File: config.mk
export PLATFORM = asap7
export DESIGN_NAME = cla_nibble_sequencer
export DESIGN_NICKNAME = d
export VERILOG_FILES = /design/src/rtl/cla_nibble_sequencer.sv
export SDC_FILE = /design/constraint.sdc
export NUM_CORES = 1
export LEC_CHECK = 0
export ABC_AREA = 1
export BUFFER_PORTS_ARGS = -buffer_cell BUFx2_ASAP7_75t_R
export CAP_MARGIN = 20
export CORE_UTILIZATION = 45
export CORNER = BC
export CTS_BUF_LIST = BUFx4_ASAP7_75t_R BUFx8_ASAP7_75t_R
export CTS_CLUSTER_SIZE = 8
export DETAILED_ROUTE_END_ITERATION = 8
export GPL_TIMING_DRIVEN = 1
export HOLD_SLACK_MARGIN = 6.0
export PLACE_DENSITY = 0.7
export SYNTH_ARGS = -nofsm -noshare
export SYNTH_HDL_FRONTEND = slang
export SYNTH_SLANG_ARGS = --single-unit
File: constraint.sdc
# times in ps, capacitances in fF
create_clock -name clk -period 230 [get_ports clk]
set_input_delay 46 -clock clk [delete_from_list [all_inputs] [get_ports clk]]
set_output_delay 46 -clock clk [all_outputs]
set_load 2 [all_outputs]
File: src/rtl/cla_nibble_sequencer.sv
// cla_nibble_sequencer
//
// Multi-cycle word adder front end. A WIDTH-bit addition is split into 4-bit
// slices that go one at a time through an external registered 4-bit
// carry-lookahead stage. Each slice's carry-out becomes the next slice's
// carry-in, and the returned nibble sums are assembled into the output word.
//
// Parameters
//   WIDTH      operand width in bits (multiple of 4, minimum 8)
//   STAGE_LAT  register latency of the downstream 4-bit adder stage
//
// Ports
//   clk, rst              rising-edge clock; asynchronous active-high reset
//   in_valid/in_ready     operand request handshake (ready only in IDLE)
//   in_a, in_b, in_cin    operands and carry-in, latched on accept
//   out_valid/out_ready   result handshake
//   out_sum, out_cout     assembled sum and final carry-out
//   out_ovf               two's-complement overflow (OVERFLOW_FLAG_EN only)
//   nib_a, nib_b, nib_cin slice operands and carry to the adder stage
//   nib_sum, nib_cout     registered result from the adder stage
//   busy                  high while in RUN or DONE
//
// Build option
//   OVERFLOW_FLAG_EN      when defined, adds the out_ovf output

module cla_nibble_sequencer #(
  parameter int unsigned WIDTH     = 16,
  parameter int unsigned STAGE_LAT = 2
) (
  input  logic             clk,
  input  logic             rst,
  input  logic             in_valid,
  output logic             in_ready,
  input  logic [WIDTH-1:0] in_a,
  input  logic [WIDTH-1:0] in_b,
  input  logic             in_cin,
  output logic             out_valid,
  input  logic             out_ready,
  output logic [WIDTH-1:0] out_sum,
  output logic             out_cout,
`ifdef OVERFLOW_FLAG_EN
  output logic             out_ovf,
`endif
  output logic [3:0]       nib_a,
  output logic [3:0]       nib_b,
  output logic             nib_cin,
  input  logic [3:0]       nib_sum,
  input  logic             nib_cout,
  output logic             busy
);

  localparam int unsigned NIB   = WIDTH / 4;
  localparam int unsigned IDX_W = (NIB > 1) ? $clog2(NIB) : 1;
  localparam int unsigned CNT_W = (STAGE_LAT > 0) ? $clog2(STAGE_LAT + 1) : 1;
  localparam int unsigned SEL_W = $clog2(WIDTH);

  localparam logic [IDX_W-1:0] LAST_IDX = IDX_W'(NIB - 1);
  localparam logic [CNT_W-1:0] CNT_LOAD = CNT_W'(STAGE_LAT);

  typedef enum logic [1:0] {
    IDLE = 2'd0,
    RUN  = 2'd1,
    DONE = 2'd2
  } state_t;

  state_t           state;
  logic [WIDTH-1:0] a_reg;
  logic [WIDTH-1:0] b_reg;
  logic [IDX_W-1:0] idx;
  logic [CNT_W-1:0] cnt;

  // Bit offsets of the slice being captured and the slice driven next.
  logic [IDX_W-1:0] idx_nxt;
  logic [SEL_W-1:0] cap_lsb;
  logic [SEL_W-1:0] nxt_lsb;

  assign idx_nxt = idx + IDX_W'(1);
  assign cap_lsb = SEL_W'({idx, 2'b00});
  assign nxt_lsb = SEL_W'({idx_nxt, 2'b00});

  // Sequencer: accept, step slices through the adder stage, hand off result.
  always_ff @(posedge clk or posedge rst) begin
    if (rst) begin
      state     <= IDLE;
      a_reg     <= '0;
      b_reg     <= '0;
      idx       <= '0;
      cnt       <= '0;
      in_ready  <= 1'b1;
      out_valid <= 1'b0;
      out_sum   <= '0;
      out_cout  <= 1'b0;
`ifdef OVERFLOW_FLAG_EN
      out_ovf   <= 1'b0;
`endif
      nib_a     <= '0;
      nib_b     <= '0;
      nib_cin   <= 1'b0;
      busy      <= 1'b0;
    end else begin
      case (state)
        IDLE: begin
          if (in_valid) begin
            a_reg    <= in_a;
            b_reg    <= in_b;
            nib_a    <= in_a[3:0];
            nib_b    <= in_b[3:0];
            nib_cin  <= in_cin;
            idx      <= '0;
            cnt      <= CNT_LOAD;
            in_ready <= 1'b0;
            busy     <= 1'b1;
            state    <= RUN;
          end
        end

        RUN: begin
          if (cnt != '0) begin
            cnt <= cnt - CNT_W'(1);
          end else begin
            // Stage result for the current slice is valid on this edge.
            out_sum[cap_lsb +: 4] <= nib_sum;
            if (idx != LAST_IDX) begin
              nib_a   <= a_reg[nxt_lsb +: 4];
              nib_b   <= b_reg[nxt_lsb +: 4];
              nib_cin <= nib_cout;
              cnt     <= CNT_LOAD;
              idx     <= idx_nxt;
            end else begin
              out_cout  <= nib_cout;
`ifdef OVERFLOW_FLAG_EN
              // Same-sign operands whose sum sign differs.
              out_ovf   <= (a_reg[WIDTH-1] == b_reg[WIDTH-1]) &&
                           (nib_sum[3] != a_reg[WIDTH-1]);
`endif
              out_valid <= 1'b1;
              state     <= DONE;
            end
          end
        end

        DONE: begin
          if (out_ready) begin
            out_valid <= 1'b0;
            in_ready  <= 1'b1;
            busy      <= 1'b0;
            state     <= IDLE;
          end
        end

        default: begin
          state     <= IDLE;
          in_ready  <= 1'b1;
          out_valid <= 1'b0;
          busy      <= 1'b0;
        end
      endcase
    end
  end

endmodule

Word-level counts from Yosys, hierarchy flattened
Cells that the tools add are included.
- add/sub/neg operators: 3
- multipliers: 0
- divide/modulo/power cells: 0
- $lt $le $gt $ge: 0
- eq/ne operators: 9
- shift operators: 4
- muxes and demuxes: 35
- bitwise gates (word level): 4
- reduce and logical (&&, ||, !) cells: 11
- operators by type and width (cell ; count):
    $shiftx A16 B5 Y4 ; 2
    $mux W4 ; 6
    $mux W2 ; 10
    $bwmux W16 ; 1
    $pmux W4 S2 ; 2
    $shift A4 B6 Y16 const A ; 1
    $shiftx A4 B6 Y16 ; 1
    $ne A2 B2 Y1 const B ; 6
    $reduce_and A4 Y1 ; 3
    $mux W1 ; 9
    $pmux W1 S3 ; 3
    $reduce_and A3 Y1 ; 3
    $pmux W2 S2 ; 2
    $neg A4 Y6 ; 1
    $pmux W2 S3 ; 1
    $not A1 Y1 ; 4
    $reduce_and A2 Y1 ; 2
    $reduce_bool A2 Y1 ; 2
    $ne A3 B3 Y1 const B ; 1
    $add A2 B1 Y2 const B ; 1
    $eq A2 B1 Y1 const B ; 1
    $eq A2 B2 Y1 const B ; 1
    $logic_not A2 Y1 ; 1
    $pmux W1 S2 ; 1
    $sub A2 B1 Y2 const B ; 1
- register bits: 67
- latch bits: 0
- bits in writable memories: 0
- memory bits (read-only): 0
- input port bits: 42
- output and inout port bits: 29
- memories kept: 0

Depth between registers and ports, before layout
Gate-level depths: netlist of the first run.
- depth after elaboration: 5
- mapped depth: 8
- depth with buffers taken out: 6

Worst setup path before layout of the first run
No wires, ideal clock.
- path type: reg2reg
- from: register state[1]
- to: register nib_a[3]
- library setup time: 15.2 ps
- data arrival time: 166.3 ps
- required time: 214.8 ps
- setup slack: 48.5 ps
- stages on the path, launching flop included: 7
- buffers on the path: 1
- period minus slack after synthesis: 181.5 ps
- path through: DFFASRHQNx1 > NAND3x2 > INVx2 > OAI21x1 > BUFx4f > NAND2x1 > OAI21x1
- word-level cells in the longest chain between the ends: 3
- ends and longest elaborated chain (element ; RTL line ; RTL):
    start: declaration ; 66 ; state_t state;
    start signal: assignment ; 84 ; state <= IDLE;
    start signal: assignment ; 113 ; state <= RUN;
    start signal: assignment ; 137 ; state <= DONE;
    $eq A2 B1 Y1 or $logic_not A2 Y1 (tied branches) ; 101 ; case (state)
    $ne A2 B2 Y1 (no source line) or $reduce_bool A2 Y1 (tied branches) ; - ;
    $reduce_and A4 Y1 (no source line) ; - ;
    end signal: assignment ; 106 ; nib_a <= in_a[3:0];
    end signal: assignment ; 124 ; nib_a <= a_reg[nxt_lsb +: 4];
    end: declaration ; 44 ; output logic [3:0] nib_a,
Parallel ways exist; a longest one is shown, timed or not.
A chain may end at the register's enable or synchronous reset.

Worst setup path after layout of the first run
Same ends and word-level chain as after synthesis.

==> results of run 1 <==
## final cells by class
class	count	area, µm²
clock buffers	13	1.55
clock inverters	2	0.117
fillers	648	49.4
inverters	75	3.44
multi-input cells	224	22.1
flip-flops and latches	67	25.4
well taps	78	2.27
tie cells	67	2.93
repair buffers	79	5.95
## per-stage QoR
stage	std cells	worst slack (ps)	instance area (µm²)	util (%)	total power, µW
after floorplan	448	7.21	55.5	-	2040
after global placement	590	27.1	62.1	54.9	2210
after detailed placement	590	24.2	62.1	54.9	2230
after CTS	605	21.5	63.7	56.3	2540
after global routing	605	13.1	63.7	56.3	2620
final	605	15.0	63.7	56.3	2520
## worst max-delay path, cell delays in order, from the launching register on
cell and delay [ps]:
DFFASRHQNx1 65, NAND3x2 19, BUFx3 35, AOI21x1 48
NAND2x1 21, OAI21x1 8
## power by group through the flow
| stage | Combinational [µW] | Clock, µW | Sequential, µW |
|---|---|---|---|
| after CTS | 1360 | 315 | 865 |
| after floorplan | 1170 | 0 | 866 |
| after global routing | 1420 | 329 | 875 |
| after detailed placement | 1350 | 0 | 877 |
| final | 1350 | 312 | 864 |
| after global placement | 1340 | 0 | 875 |
## worst min path at each step
stage / from / end / slack (ps) / cells after the start
floorplan: busy$_DFFE_PP0P_ / busy$_DFFE_PP0P_ / 38 / 1
global placement: busy$_DFFE_PP0P_ / busy$_DFFE_PP0P_ / 39 / 1
detailed placement: busy$_DFFE_PP0P_ / busy$_DFFE_PP0P_ / 39 / 1
CTS: in_a[4] / a_reg[4]$_DFFE_PP0P_ / 10 / 2
global route: in_a[8] / a_reg[8]$_DFFE_PP0P_ / 8 / 2
finish: in_a[4] / a_reg[4]$_DFFE_PP0P_ / 11 / 2
## per-layer routing
metal  global-route usage (%)  wire, µm  vias to the layer above
M7                          0         0                        -
M6                          0         0                        0
M5                       3.26        36                        0
M4                       2.50        95                       43
M3                       15.5       471                      175
M2                       16.4       360                     1853
M1                          -         -                     1381
## cell usage in the layout (no fill, tap or decap), drive strengths merged
master	n
OAI21	19
AO21	50
OA21	7
AND4	4
OR3	2
DFFASRHQN	67
NOR2	45
AND2	17
NAND2	56
INV	77
AOI21	2
BUF	92
TIEHI	67
NOR3	6
AND3	5
NAND3	11
## kinds of logic after synthesis
| family | synth area share [%] |
|---|---|
| and+or+nand+nor | 27.6 |
| buffers and inverters | 9.75 |
| AOI/OAI and AO/OA | 14.3 |
| DFF | 48.2 |
| other | 0.0831 |
==> metrics.cfg, run 1 <==
[synth]
ys_warn_count=1
synth.area.top_cells=DFFASRHQNx1 (48%), NAND2x1 (8.6%), AO21x1 (8.3%)
ys_top_cells_by_count=INVx1 (69), DFFASRHQNx1 (67), NAND2x1 (52)
synth_ff_type=DFFASRHQNx1
syn_inst=382
syn-cell-area_um2=52.7
synth_cell_types=25
yosysSeqAreaShare_pct=48.2
synth_top_area_cell=DFFASRHQNx1
synthMostInstantiatedCell=INVx1
synth-seq-cells=67
yosysTopAreaCellShare_pct=48.2
synth-async-reset-ratio_pct=100
syn_area_per_cell_um2=0.138

[floorplanning]
die_h_um=12.8
rows=39
io_pins=71
core-area_um2=113
die_w_um=12.8
dieArea_um2=164
start_util_pct=46.5

[clocking]
path_clk_slew_ps=16
cts_hold_buf=0
clock-sinks=67
clk_latency_ps=46
cts-resized-gates=0
clockBufferDepth=2
cts_max_level=3
clockRootBuffer=BUFx4
cts_buffers=9
cts_tree=built
postCtsSetupBuffers=0

[timing]
slew_headroom_pct=69.2
rsz0062_at_grt=false
setup_tns_ps=0
fin_hold_ws_ps=11.3
final.setup_skew_ps=2.48
final_max_slew_viol_count=0
fin_crit_sh_pct=93.5
hold_viol=0
fin_crit_ps=215
fmax_mhz=4650
worst-slew-pin-transition_ps=98.5
setup_viol=0

[grt]
grt_pass1_vias=3424
grt_overflow=0
grt_pass1_wl_um=1590
grt_use_total_pct=7.68
grt_max_degree=36

[power]
clkPwrFrac_pct=12.4
switching_power_uw=1050
p_per_area_nw_per_um2=39600
total_leakage_power_uw=0.0291
vdd_drop_max_v=0.0136
switching_share_pct=41.4
power_frac_comb_pct=53.4
p_int_uw=1480
seqPwrFrac_pct=34.2

[setup_path]
critical_path.startpoint=state[1]$_DFFE_PP0P_
rrSetupSlack_ps=15
cp.arrival_ps=256
r2r-end=nib_a[3]$_DFFE_PP0P_
cp_max_fo=35
reg2regPathDepth=5
crit_path_end=nib_a[3]$_DFFE_PP0P_
crit_type=register to register
end_kind=register
r2r-start=state[1]$_DFFE_PP0P_
worstPathRequired_ps=271
critPathLaunchType=register

[final_layout]
nets=565
syn_to_final_growth_pct=21.0
diodes=0
drive_gt1_share_pct=25.0

[route]
dr.pass1.iters=4
vias=3452
viasPerCell=5.71
drc_errors=0
wl_per_cell_um=1.59
initialDrtViolationCount=60
antenna_left=0
wl_um=963

[hold_path]
min_path_type=primary input to register

[run]
cap_violations=0

[place]
place.gp.congestion=0.546
dp.final_hpwl_um=743
port_buffers=70

[outcome]
outcome=completed

Power figures use the tool's default switching activity.
==> run 2, diff against run 1 <==
--- a/config.mk
+++ b/config.mk
@@ -5,7 +5,6 @@
 export SDC_FILE = /design/constraint.sdc
 export NUM_CORES = 1
 export LEC_CHECK = 0
-export ABC_AREA = 1
 export BUFFER_PORTS_ARGS = -buffer_cell BUFx2_ASAP7_75t_R
 export CAP_MARGIN = 20
 export CORE_UTILIZATION = 45
@@ -15,7 +14,7 @@
 export DETAILED_ROUTE_END_ITERATION = 8
 export GPL_TIMING_DRIVEN = 1
 export HOLD_SLACK_MARGIN = 6.0
-export PLACE_DENSITY = 0.7
+export PLACE_DENSITY = 0.71
 export SYNTH_ARGS = -nofsm -noshare
 export SYNTH_HDL_FRONTEND = slang
 export SYNTH_SLANG_ARGS = --single-unit
==> run 2 against run 1 <==
Flip-flop and latch count stayed put; utilization is 0.98 points higher; synthesized area is 8.9% lower; wire length is 0.52% lower; largest power group unchanged; power is 5.3% lower; worst setup slack better by 9.5 ps; count of clock-buffer cells in the layout is 3 lower; non-clock buffer count is 2 lower.
==> metrics.cfg, run 2 <==
[power]
switching_power_uw=870
p_int_uw=1520
p_per_area_nw_per_um2=40600
clkPwrFrac_pct=11.4
vdd_drop_max_v=0.0127
power_frac_comb_pct=50.8
seqPwrFrac_pct=37.8
total_leakage_power_uw=0.0276
switching_share_pct=36.4

[timing]
setup_viol=0
final_max_slew_viol_count=0
setup_tns_ps=0
rsz0062_at_grt=false
slew_headroom_pct=67.6
fin_crit_sh_pct=89.3
worst-slew-pin-transition_ps=104
hold_viol=0
final.setup_skew_ps=2.93
fin_crit_ps=206
fmax_mhz=4870
fin_hold_ws_ps=12.1

[setup_path]
r2r-start=state[0]$_DFFE_PP0P_
cp.depth=5
rrSetupSlack_ps=24
timing.critical_path.cells=INVx1, OR3x1, BUFx6f, NAND2x1, OA21x2
max_stage_delay_ps=50
r2r-end=a_reg[5]$_DFFE_PP0P_
critPathLaunchType=register
slowest_stage=DFFASRHQNx1
cp.arrival_ps=238
crit_type=register to register
crit_family=flip-flops
critical_path_buf_inv_count=2
reg2regPathDepth=5
worstPathRequired_ps=262
cp_max_fo=50
end_kind=register

[grt]
grt_use_total_pct=8.02
grt_overflow=0
grt_pass1_vias=3193
grt_pass1_wl_um=1530
grt_max_degree=51

[floorplanning]
io_pins=71
core-area_um2=102
rows=37
die_w_um=12.3
start_util_pct=46.8
die_h_um=12.3
dieArea_um2=152

[route]
dr.pass1.iters=4
antenna_left=0
wl_m2_um=369
route.m4.wl_um=87
top_layer=M5
drc_errors=0
initialDrtViolationCount=141
wl_per_cell_um=1.77
wl_um=958
vias=3372
viasPerCell=6.23
wl_m3_um=447

[hold_path]
min_path_type=primary input to register
worstHoldStart=in_b[12]
min_path_cells=2
hold_end=b_reg[12]$_DFFE_PP0P_

[synth]
synth-async-reset-ratio_pct=100
yosysTopAreaCellShare_pct=52.9
synthMostInstantiatedCell=DFFASRHQNx1
ys_top_cells_by_count=DFFASRHQNx1 (67), INVx1 (52), NAND2x1 (48)
synth.area.top_cells=DFFASRHQNx1 (53%), OA21x2 (9.4%), NAND2x1 (8.8%)
yosysSeqAreaShare_pct=52.9
synth-seq-cells=67
syn_area_per_cell_um2=0.147
synth_top_area_cell=DFFASRHQNx1
synth_cell_types=23
syn_inst=327
syn-cell-area_um2=48.0
ys_warn_count=1
synth_ff_type=DFFASRHQNx1

[place]
port_buffers=70
dp.final_hpwl_um=686
place.gp.congestion=0.553

[run]
cap_violations=0

[outcome]
outcome=completed

[clocking]
clk_latency_ps=47
postCtsSetupBuffers=0
clockBufferDepth=2
cts_tree=built
cts-resized-gates=0
cts_max_level=3
path_clk_slew_ps=17
cts_buffers=9
clock-sinks=67
clockRootBuffer=BUFx4
cts_hold_buf=0

[final_layout]
nets=504
syn_to_final_growth_pct=22.4
layout_common_cells=BUFx2 (70), DFFASRHQNx1 (67), TIEHIx1 (67)
drive_gt1_share_pct=39.4
final_common_cell=BUFx2
diodes=0
fillCellCount=582

[run 2: cell types whose count changed after synthesis, moves of 17 or more]
cell / change
NOR2x1: -42
AO21x1: -41
OA21x2: +37
OR2x2: +18
INVx1: -17
OA211x2: +17
[run 2: power by group through the flow]
stage / Clock (µW) / Sequential [µW] / Combinational (µW)
2_1_floorplan: 0 / 903 / 1030
3_3_place_gp: 0 / 915 / 1190
3_5_place_dp: 0 / 916 / 1210
4_1_cts: 274 / 903 / 1210
5_1_grt: 291 / 915 / 1270
6_report: 272 / 902 / 1210
[run 2: area by class of cell]
type | count | area [µm²] | share of cell area [%]
Clock inverter | 6 | 0.379 | 0.645
Tie cell | 67 | 2.93 | 4.99
Inverter | 52 | 2.29 | 3.90
Tap cell | 74 | 2.16 | 3.67
Clock buffer | 10 | 1.02 | 1.74
Sequential cell | 67 | 25.4 | 43.2
Timing Repair Buffer | 77 | 5.89 | 10.0
Multi-Input combinational cell | 188 | 18.7 | 31.8
[run 2: worst max path at each step]
stage	startpoint	end	slack, ps
floorplan	rst	in_ready$_DFFE_PP1P_	7
global placement	state[0]$_DFFE_PP0P_	nib_cin$_DFFE_PP0P_	38
detailed placement	state[0]$_DFFE_PP0P_	nib_a[3]$_DFFE_PP0P_	32
CTS	state[0]$_DFFE_PP0P_	nib_cin$_DFFE_PP0P_	29
global route	state[0]$_DFFE_PP0P_	nib_b[0]$_DFFE_PP0P_	22
finish	state[0]$_DFFE_PP0P_	a_reg[5]$_DFFE_PP0P_	24
[run 2: kinds of logic after synthesis]
logic type | Yosys count | synth area share, %
AO/OA/AOI/OAI | 92 | 21.3
AND/OR/NAND/NOR | 96 | 17.7
flip-flops | 67 | 52.9
buffers and inverters | 71 | 8.05
other | 1 | 0.0912
[run 2: metrics by stage]
step,util [%],power [µW],cells,setup WS (ps),instance area (µm²)
floorplan,-,1930,393,7.21,50.9
global placement,55.9,2110,525,38.2,57.3
detailed placement,55.9,2130,525,32.1,57.3
CTS,57.3,2390,541,28.9,58.7
global route,57.3,2470,541,22.0,58.7
finish,57.3,2390,541,24.5,58.7
[run 2: per-layer routing]
| layer | up-vias | global-route usage, % |
|---|---|---|
| M1 | 1272 | - |
| M3 | 205 | 14.3 |
| M5 | 0 | 4.18 |
| M7 | - | 0 |
| M4 | 56 | 2.46 |
| M2 | 1839 | 19.1 |
| M6 | 0 | 0 |
==> run 3, diff against run 2 <==
--- a/config.mk
+++ b/config.mk
@@ -7,14 +7,17 @@
 export LEC_CHECK = 0
 export BUFFER_PORTS_ARGS = -buffer_cell BUFx2_ASAP7_75t_R
 export CAP_MARGIN = 20
-export CORE_UTILIZATION = 45
+export CELL_PAD_IN_SITES_DETAIL_PLACEMENT = 1
+export CELL_PAD_IN_SITES_GLOBAL_PLACEMENT = 1
+export CORE_UTILIZATION = 42
 export CORNER = BC
 export CTS_BUF_LIST = BUFx4_ASAP7_75t_R BUFx8_ASAP7_75t_R
 export CTS_CLUSTER_SIZE = 8
 export DETAILED_ROUTE_END_ITERATION = 8
 export GPL_TIMING_DRIVEN = 1
 export HOLD_SLACK_MARGIN = 6.0
-export PLACE_DENSITY = 0.71
+export PLACE_DENSITY = 0.87
 export SYNTH_ARGS = -nofsm -noshare
 export SYNTH_HDL_FRONTEND = slang
 export SYNTH_SLANG_ARGS = --single-unit
+export TNS_END_PERCENT = 50
==> run 3 against run 2 <==
Die area grew 6.0%; critical endpoint is now nib_a[1]$_DFFE_PP0P_; critical path depth decreased by 1; combinational power about the same; worst setup slack got worse by 1.4 ps; first-iteration DRC count decreased by 54%; cell count increased by 0.55%; maximum frequency decreased by 0.66%; worst hold slack hardly changed; wire length is 2.0% higher; clock power is 11% higher; highest routed layer unchanged; sequential power hardly changed; non-clock buffer count is the same.
==> metrics.cfg, run 3 (same netlist as run 2, synthesis figures left out) <==
[setup_path]
critPathLaunchType=register
max_stage_delay_ps=56
cp_max_fo=11
rrSetupSlack_ps=23
worstPathRequired_ps=270
slowest_stage=AND5x1
r2r-start=state[0]$_DFFE_PP0P_
timing.critical_path.cells=INVx1, AND5x1, NOR2x1, AO22x1
crit_family=simple AND/OR/NAND/NOR gates
r2r-end=nib_a[1]$_DFFE_PP0P_
reg2regPathDepth=4
critical_path_buf_inv_count=1
end_kind=register
crit_type=register to register
cp.arrival_ps=247

[grt]
grt_pass1_vias=3321
grt_max_degree=51
grt_use_total_pct=7.67
grt_overflow=0
grt_pass1_wl_um=1610

[power]
vdd_drop_max_v=0.0133
p_per_area_nw_per_um2=41000
total_leakage_power_uw=0.0278
seqPwrFrac_pct=37.3
p_int_uw=1560
power_frac_comb_pct=50.2
clkPwrFrac_pct=12.5
switching_share_pct=35.6
switching_power_uw=862

[clocking]
cts_max_level=3
cts_tree=built
postCtsSetupBuffers=0
cts-resized-gates=0
clockRootBuffer=BUFx4
cts_buffers=9
path_clk_slew_ps=17
clk_latency_ps=46
clock-sinks=67
cts_hold_buf=0
clockBufferDepth=2

[final_layout]
diodes=0
layout_common_cells=BUFx2 (70), DFFASRHQNx1 (67), TIEHIx1 (67)
final_common_cell=BUFx2
drive_gt1_share_pct=39.3
utilization_pct=52.7
nets=504
syn_to_final_growth_pct=23.1

[floorplanning]
dieArea_um2=161
start_util_pct=42.8
core-area_um2=112
rows=39
die_h_um=12.7
io_pins=71
die_w_um=12.7

[route]
drc_errors=0
wl_um=977
antenna_left=0
initialDrtViolationCount=65
vias=3394
viasPerCell=6.24
wl_per_cell_um=1.80
dr.pass1.iters=3

[timing]
final_max_slew_viol_count=0
final.setup_skew_ps=3.57
fin_crit_ps=207
setup_viol=0
worst-slew-pin-transition_ps=104
rsz0062_at_grt=false
slew_headroom_pct=67.4
setup_tns_ps=0
hold_viol=0
fmax_mhz=4830
fin_crit_sh_pct=89.9

[run]
cap_violations=0

[hold_path]
hold_end=a_reg[14]$_DFFE_PP0P_
worstHoldStart=in_a[14]
min_path_cells=2
min_path_type=primary input to register

[place]
place.gp.congestion=0.552
port_buffers=70
dp.final_hpwl_um=732

[outcome]
outcome=completed

## run 3: final cells by class
type / instances / area, µm²
Multi-Input combinational cell: 188 / 18.7
Inverter: 52 / 2.29
Fill cell: 790 / 53.0
Clock inverter: 2 / 0.131
Timing Repair Buffer: 77 / 5.89
Tap cell: 78 / 2.27
Sequential cell: 67 / 25.4
Tie cell: 67 / 2.93
Clock buffer: 13 / 1.47
## run 3: how the worst max path moves through the flow
stage,start,end,slack [ps],cells after the start
2_1_floorplan,rst,in_ready$_DFFE_PP1P_,7,1
3_3_place_gp,state[0]$_DFFE_PP0P_,nib_cin$_DFFE_PP0P_,38,4
3_5_place_dp,state[0]$_DFFE_PP0P_,nib_b[3]$_DFFE_PP0P_,31,4
4_1_cts,state[0]$_DFFE_PP0P_,nib_cin$_DFFE_PP0P_,28,4
5_1_grt,state[0]$_DFFE_PP0P_,nib_a[1]$_DFFE_PP0P_,19,4
6_report,state[0]$_DFFE_PP0P_,nib_a[1]$_DFFE_PP0P_,23,4
## run 3: routing by layer
layer | up-vias | global-route usage (%) | wire [µm]
M3 | 182 | 13.9 | 453
M7 | - | 0 | 0
M1 | 1271 | - | -
M5 | 0 | 3.37 | 55
M6 | 0 | 0 | 0
M2 | 1884 | 18.2 | 394
M4 | 57 | 2.58 | 73
## run 3: power by group through the flow
stage / Sequential (µW) / Combinational [µW] / Clock, µW
global placement: 913 / 1190 / 0
CTS: 906 / 1220 / 306
detailed placement: 917 / 1210 / 0
global route: 917 / 1270 / 320
floorplan: 903 / 1030 / 0
finish: 904 / 1220 / 303
## run 3: through the flow
step	instance area [µm²]	hold slack [ps]	power (µW)	cells	worst slack [ps]
detailed placement	57.5	38.9	2130	529	30.6
CTS	59.1	11.7	2430	544	27.9
floorplan	50.9	37.0	1930	393	7.21
global placement	57.5	38.2	2110	529	37.6
finish	59.1	12.0	2420	544	23.1
global route	59.1	9.87	2510	544	19.5
